`src/rtl/load_store_unit.sv`:
```
// Load/store unit: accepts one core memory request at a time, performs aligned loads,
// word stores and read-modify-write sub-word stores against a single-port data memory.
module load_store_unit #(
   parameter int unsigned MEM_WORDS = 32
) (
   input  logic        clk,
   input  logic        reset,
   input  logic        req_valid,
   output logic        req_ready,
   input  logic        req_we,
   input  logic [2:0]  req_funct3,
   input  logic [31:0] req_addr,
   input  logic [31:0] req_wdata,
   output logic        resp_valid,
   output logic [31:0] resp_rdata,
   output logic        resp_err,
   output logic        busy,
   output logic        mem_rd_en,
   output logic        mem_wr_en,
   output logic [31:0] mem_addr,
   output logic [31:0] mem_wdata,
   input  logic [31:0] mem_rdata
);

   // Out-of-range word indices are passed through; the depth only has to be meaningful.
   if (MEM_WORDS == 0) begin : g_bad_depth
      $error("load_store_unit: MEM_WORDS must be nonzero");
   end

   typedef enum logic [2:0] {
      S_IDLE,
      S_ACCESS,
      S_RMW_RD,
      S_RMW_WR,
      S_RESP
   } state_t;

   state_t      r_state;
   state_t      w_state_n;

   logic        r_we;
   logic [2:0]  r_funct3;
   logic [31:0] r_addr;
   logic [31:0] r_wdata;

   logic        r_req_ready;
   logic        r_busy;
   logic        r_mem_rd_en;
   logic        r_mem_wr_en;
   logic [31:0] r_mem_addr;
   logic [31:0] r_mem_wdata;
   logic        r_resp_valid;
   logic [31:0] r_resp_rdata;
   logic        r_resp_err;

   logic        w_accept;
   logic        w_illegal;
   logic        w_rmw;
   logic        w_we_cur;
   logic [31:0] w_addr_cur;
   logic [31:0] w_wdata_cur;

   function automatic logic f_illegal(input logic we, input logic [2:0] f3, input logic [1:0] a);
      logic bad;
      case (f3)
         3'b000:  bad = 1'b0;
         3'b001:  bad = a[0];
         3'b010:  bad = (a != 2'b00);
         3'b100:  bad = we;
         3'b101:  bad = we | a[0];
         default: bad = 1'b1;
      endcase
      return bad;
   endfunction

   // Replace the addressed byte (f3[0]=0) or halfword (f3[0]=1) lane of the old word.
   function automatic logic [31:0] f_merge(input logic [31:0] old, input logic [2:0] f3,
                                           input logic [1:0] a, input logic [31:0] wd);
      logic [31:0] base;
      logic [4:0]  sh;
      base = f3[0] ? 32'h0000_FFFF : 32'h0000_00FF;
      sh   = f3[0] ? 5'({a[1], 4'b0000}) : 5'({a, 3'b000});
      return (old & ~(base << sh)) | ((wd & base) << sh);
   endfunction

   function automatic logic [31:0] f_extend(input logic [31:0] word, input logic [2:0] f3,
                                            input logic [1:0] a);
      logic [31:0] sw;
      logic [31:0] res;
      sw = word >> 5'({a, 3'b000});
      case (f3)
         3'b000:  res = {{24{sw[7]}}, sw[7:0]};
         3'b001:  res = {{16{sw[15]}}, sw[15:0]};
         3'b100:  res = {24'h0, sw[7:0]};
         3'b101:  res = {16'h0, sw[15:0]};
         default: res = word;
      endcase
      return res;
   endfunction

   assign w_accept    = req_valid && r_req_ready;
   assign w_illegal   = f_illegal(req_we, req_funct3, req_addr[1:0]);
   assign w_rmw       = req_we && (req_funct3[2:1] == 2'b00);
   assign w_we_cur    = w_accept ? req_we    : r_we;
   assign w_addr_cur  = w_accept ? req_addr  : r_addr;
   assign w_wdata_cur = w_accept ? req_wdata : r_wdata;

   always_ff @(posedge clk or negedge reset) begin
      if (!reset) r_state <= S_IDLE;
      else        r_state <= w_state_n;
   end

   always_comb begin
      w_state_n = r_state;
      case (r_state)
         S_IDLE: begin
            if (w_accept) begin
               if (w_illegal)  w_state_n = S_RESP;
               else if (w_rmw) w_state_n = S_RMW_RD;
               else            w_state_n = S_ACCESS;
            end
         end
         S_ACCESS: w_state_n = S_RESP;
         S_RMW_RD: w_state_n = S_RMW_WR;
         S_RMW_WR: w_state_n = S_RESP;
         S_RESP:   w_state_n = S_IDLE;
         default:  w_state_n = S_IDLE;
      endcase
   end

   // Request capture; inputs are ignored after the accept edge.
   always_ff @(posedge clk or negedge reset) begin
      if (!reset) begin
         r_we     <= 1'b0;
         r_funct3 <= 3'b000;
         r_addr   <= 32'h0;
         r_wdata  <= 32'h0;
      end else if (w_accept) begin
         r_we     <= req_we;
         r_funct3 <= req_funct3;
         r_addr   <= req_addr;
         r_wdata  <= req_wdata;
      end
   end

   // Outputs are decoded from the next state so they line up with the state they describe.
   always_ff @(posedge clk or negedge reset) begin
      if (!reset) begin
         r_req_ready  <= 1'b0;
         r_busy       <= 1'b0;
         r_mem_rd_en  <= 1'b0;
         r_mem_wr_en  <= 1'b0;
         r_mem_addr   <= 32'h0;
         r_mem_wdata  <= 32'h0;
         r_resp_valid <= 1'b0;
         r_resp_rdata <= 32'h0;
         r_resp_err   <= 1'b0;
      end else begin
         r_req_ready  <= (w_state_n == S_IDLE);
         r_busy       <= (w_state_n != S_IDLE);
         r_mem_rd_en  <= ((w_state_n == S_ACCESS) && !w_we_cur) || (w_state_n == S_RMW_RD);
         r_mem_wr_en  <= ((w_state_n == S_ACCESS) && w_we_cur) || (w_state_n == S_RMW_WR);
         r_mem_addr   <= {2'b00, w_addr_cur[31:2]};
         r_resp_valid <= (w_state_n == S_RESP);
         if (w_state_n == S_ACCESS) begin
            r_mem_wdata <= w_wdata_cur;
         end else if (w_state_n == S_RMW_WR) begin
            r_mem_wdata <= f_merge(mem_rdata, r_funct3, r_addr[1:0], r_wdata);
         end
         if (w_state_n == S_RESP) begin
            if (r_state == S_IDLE) begin
               r_resp_err   <= 1'b1;
               r_resp_rdata <= 32'h0;
            end else if ((r_state == S_ACCESS) && !r_we) begin
               r_resp_err   <= 1'b0;
               r_resp_rdata <= f_extend(mem_rdata, r_funct3, r_addr[1:0]);
            end else begin
               r_resp_err   <= 1'b0;
               r_resp_rdata <= 32'h0;
            end
         end
      end
   end

   assign req_ready  = r_req_ready;
   assign busy       = r_busy;
   assign mem_rd_en  = r_mem_rd_en;
   assign mem_wr_en  = r_mem_wr_en;
   assign mem_addr   = r_mem_addr;
   assign mem_wdata  = r_mem_wdata;
   assign resp_valid = r_resp_valid;
   assign resp_rdata = r_resp_rdata;
   assign resp_err   = r_resp_err;

endmodule
```
`config.mk`:
```
export PLATFORM = ihp-sg13g2
export DESIGN_NAME = load_store_unit
export DESIGN_NICKNAME = d
export VERILOG_FILES = /design/src/rtl/load_store_unit.sv
export SDC_FILE = /design/constraint.sdc
export NUM_CORES = 1
export LEC_CHECK = 0
export BUFFER_PORTS_ARGS = -buffer_cell sg13g2_buf_2
export CAP_MARGIN = 15
export CORE_MARGIN = 35
export CORE_UTILIZATION = 29
export CTS_BUF_LIST = sg13g2_buf_8 sg13g2_buf_16
export DETAILED_ROUTE_END_ITERATION = 8
export SYNTH_ARGS = -nofsm -noshare
export SYNTH_HDL_FRONTEND = slang
export SYNTH_SLANG_ARGS = --single-unit
```
`constraint.sdc`:
```
create_clock -name clk -period 2.1 [get_ports clk]
set_input_delay 0 -clock clk [delete_from_list [all_inputs] [get_ports clk]]
set_output_delay 0 -clock clk [all_outputs]
set_load 0.05 [all_outputs]
```
==> reports/results.ini <==
[drt]
num_vias=6392
via_per_inst=6.04
detail_route.wl_per_cell_um=36.8
wirelength_um=38900
first_iter_violations=259
wl_metal4_um=985
antenna_left=0
firstDrtPassIters=4
wl_metal3_um=19000
drc=0
wl_metal2_um=18900

[timing]
hold_viol=0
finalCriticalPeriod_ps=1520
post-route-worst-setup-slack_ps=579
fin_worst_skew_ps=37.8
max_freq_mhz=658
rsz0062_at_grt=false
drv_slew=0
worstMarginPinSlew_ps=519
setup_violations=0
drv_fanout=1
relSlewSlack_pct=79.3
min_period_over_period_pct=72.4
setup_tns_ps=0

[placed_design]
port_buffers=202
pre_cts_ws_ps=601
hpwl_um=31300
placed_area_sq_um=14600
gp_congestion=0.558

[power]
vdd_drop_max_mv=9.10
swShare_pct=32.3
p_leak_uw=1.78
powerDensity_nw_per_um2=754
switchingPower_uw=4340
combPwrFrac_pct=34.3
p_int_uw=9100
clockPowerShare_pct=24.2
power_frac_seq_pct=41.4

[worst_setup_path]
worstRegToRegCells=8
r2r_slack_ps=580
slowest_delay_ps=290
path_buf_inv=3
setup.worst_path.class=flop to flop
path_delay_family=buffers and inverters
critPathLaunchType=flop
cp_max_fo=8
cp-end-kind=flop
startpoint=r_addr[1]
r2r_start=r_addr[1]
critical_path_depth=8
worstPathRequired_ps=2360
rr_endpoint=mem_wdata[28]
cp_data_arrival_time_ps=1780
cp_slowest_cell=dfrbpq_1
cp_cell_sequence=buf_1, buf_1, buf_1, nand3b_1, o21ai_1, a221oi_1, a22oi_1, o21ai_1
critPathCapture=mem_wdata[28]
crit_top_cell=buf_1

[yosys]
synth-seq-area-share_pct=52.7
synth_xor_xnor_area_share_pct=0
ys_top_cells_by_count=dfrbpq_1, mux2_1, o21ai_1
synth.cell_area_sq_um=13000
syn_inst=696
synth.area.top_cells=dfrbpq_1, mux2_1, o21ai_1
yosysMostFrequentCell=dfrbpq_1
synth_cell_type_count=30
dominantRegCellSynth=dfrbpq_1
synth_comb_area_leader=compound AO/OA/AOI/OAI gates
ys_warn_count=1
ys_ff_latch=140
yosys.area_share.simple_pct=7.85
synth_compound_area_share_pct=15.6
syn_avg_cell_area_sq_um=18.7
synth_top_area_cell=dfrbpq_1
yosysTopAreaCellShare_pct=52.7
muxShareOfSynthArea_pct=14.9

[global_routing]
antenna_found_initial=0
grt_remaining_overflow=0
grt_pass1_wl_um=55500
grt_max_degree=17
grt_pass1_vias=6934
grt_use_total_pct=6.34

[outcome]
run_status=finished with violations
violations=fanout limit

[cts]
root_buffer=buf_8
ctsHtreeMaxLevel=5
cts_setup_buffers=0
cts.clk_slew.worst_paths_ps=30
clock_latency_ps=390
clock_path_buffers=3
clock-sinks=140
cts_tree=done
cts_made_buffers=49

[floorplan]
nWellTaps=0
die_area_sq_um=79400
core_sq_um=44000
die_width_um=282
die_h_um=282
start_util_pct=29.6
row_count=55
io_pins=205

[layout]
antennaDiodeCount=0
fin_area_sq_um=17800
multi_input_area_sq_um=4990
area_growth_pct=36.9
fin_util_pct=40.5
regArea_sq_um=6860
nNetsFinal=1151
drive_gt1_share_pct=24.3
fillers=2709

[hold_path]
hold_class=primary input to flop

[run]
cap_violations=0

-- sequential cells by signal, summed over array words and instances (netlist names) --
signal and flops:
r_we 1, mem_wr_en 1, mem_rd_en 1, mem_wdata 32, r_funct3 3, resp_rdata 32
req_ready 1, busy 1, r_addr 32, resp_valid 1, resp_err 1, r_wdata 32
r_state 2
-- area by class of cell --
cell class,count,share of cell area [%]
tie cells,2,0.0815
inverters,54,1.66
clock buffers,49,8.44
clock inverters,12,0.367
flip-flops and latches,140,38.5
repair buffers,385,22.9
multi-input cells,416,28.0
-- cell families after synthesis --
kind of cell,Yosys count
compound gates,188
other cells,1
buf+inv,139
mux,107
flops,140
simple gates,121
-- worst min path at each step --
stage | depth (start not counted) | endpoint | startpoint | slack [ps]
2_1_floorplan | 0 | busy | reset | 100
3_3_place_gp | 2 | r_addr[5] | req_addr[5] | 190
3_5_place_dp | 2 | r_addr[5] | req_addr[5] | 190
4_1_cts | 3 | r_addr[3] | req_addr[3] | 150
5_1_grt | 3 | r_wdata[3] | req_wdata[3] | 130
6_report | 3 | r_addr[22] | req_addr[22] | 180
-- power by group through the flow --
stage               Combinational, uW  Clock [uW]  Sequential, uW
floorplan                        2500           0            6360
global placement                 4520           0            5590
detailed placement               4540           0            5600
CTS                              4680        3280            5580
global route                     5000        3430            5670
finish                           4610        3260            5570
-- what timing repair did --
item,4_1_cts,5_1_grt
gates resized for setup,0,0
hold buffers,102,0
setup endpoints to repair,0,0
endpoints found under the hold margin,141,0
-- stage by stage --
step                      total power (uW)  cells  hold WS [ps]
after global placement               10100    895           193
after floorplan                       8860    697          97.0
after CTS                            13500   1058           152
final                                13400   1058           185
after detailed placement             10100    895           193
after global routing                 14100   1058           126
-- worst min-delay path, stage by stage --
cell,delay [ps]
dlygate4sd3_1,340
buf_2,70
mux2_1,80
-- layout by cell type (no fill, tap or decap) --
cell type	instances
nor3_1	1
nor2b_1	4
nand2_2	2
a22oi_1	42
inv_1	65
nand2_1	45
o21ai_1	61
dlygate4sd3_1	102
a21o_1	42
nor4_2	1
a221oi_1	16
nand2b_1	13
dfrbpq_1	140
buf_2	203
or2_1	3
and2_1	3
inv_2	1
buf_8	33
nand3b_1	11
nor4_1	1
buf_16	16
nor2_1	34
buf_1	80
and3_1	1
mux2_1	107
nand4_1	1
tielo	2
a21oi_2	1
or3_1	1
a21oi_1	26
-- per-layer routing --
| metal | GRT usage (%) | share of wire [%] | vias to the layer above |
|---|---|---|---|
| Metal1 | - | - | 3220 |
| Metal3 | 11.2 | 49 | 134 |
| Metal4 | 0.137 | 2.5 | 0 |
| Metal2 | 14.4 | 49 | 3038 |
| Metal5 | 0 | 0 | - |
Note: power is estimated with default switching activity, not from simulation.
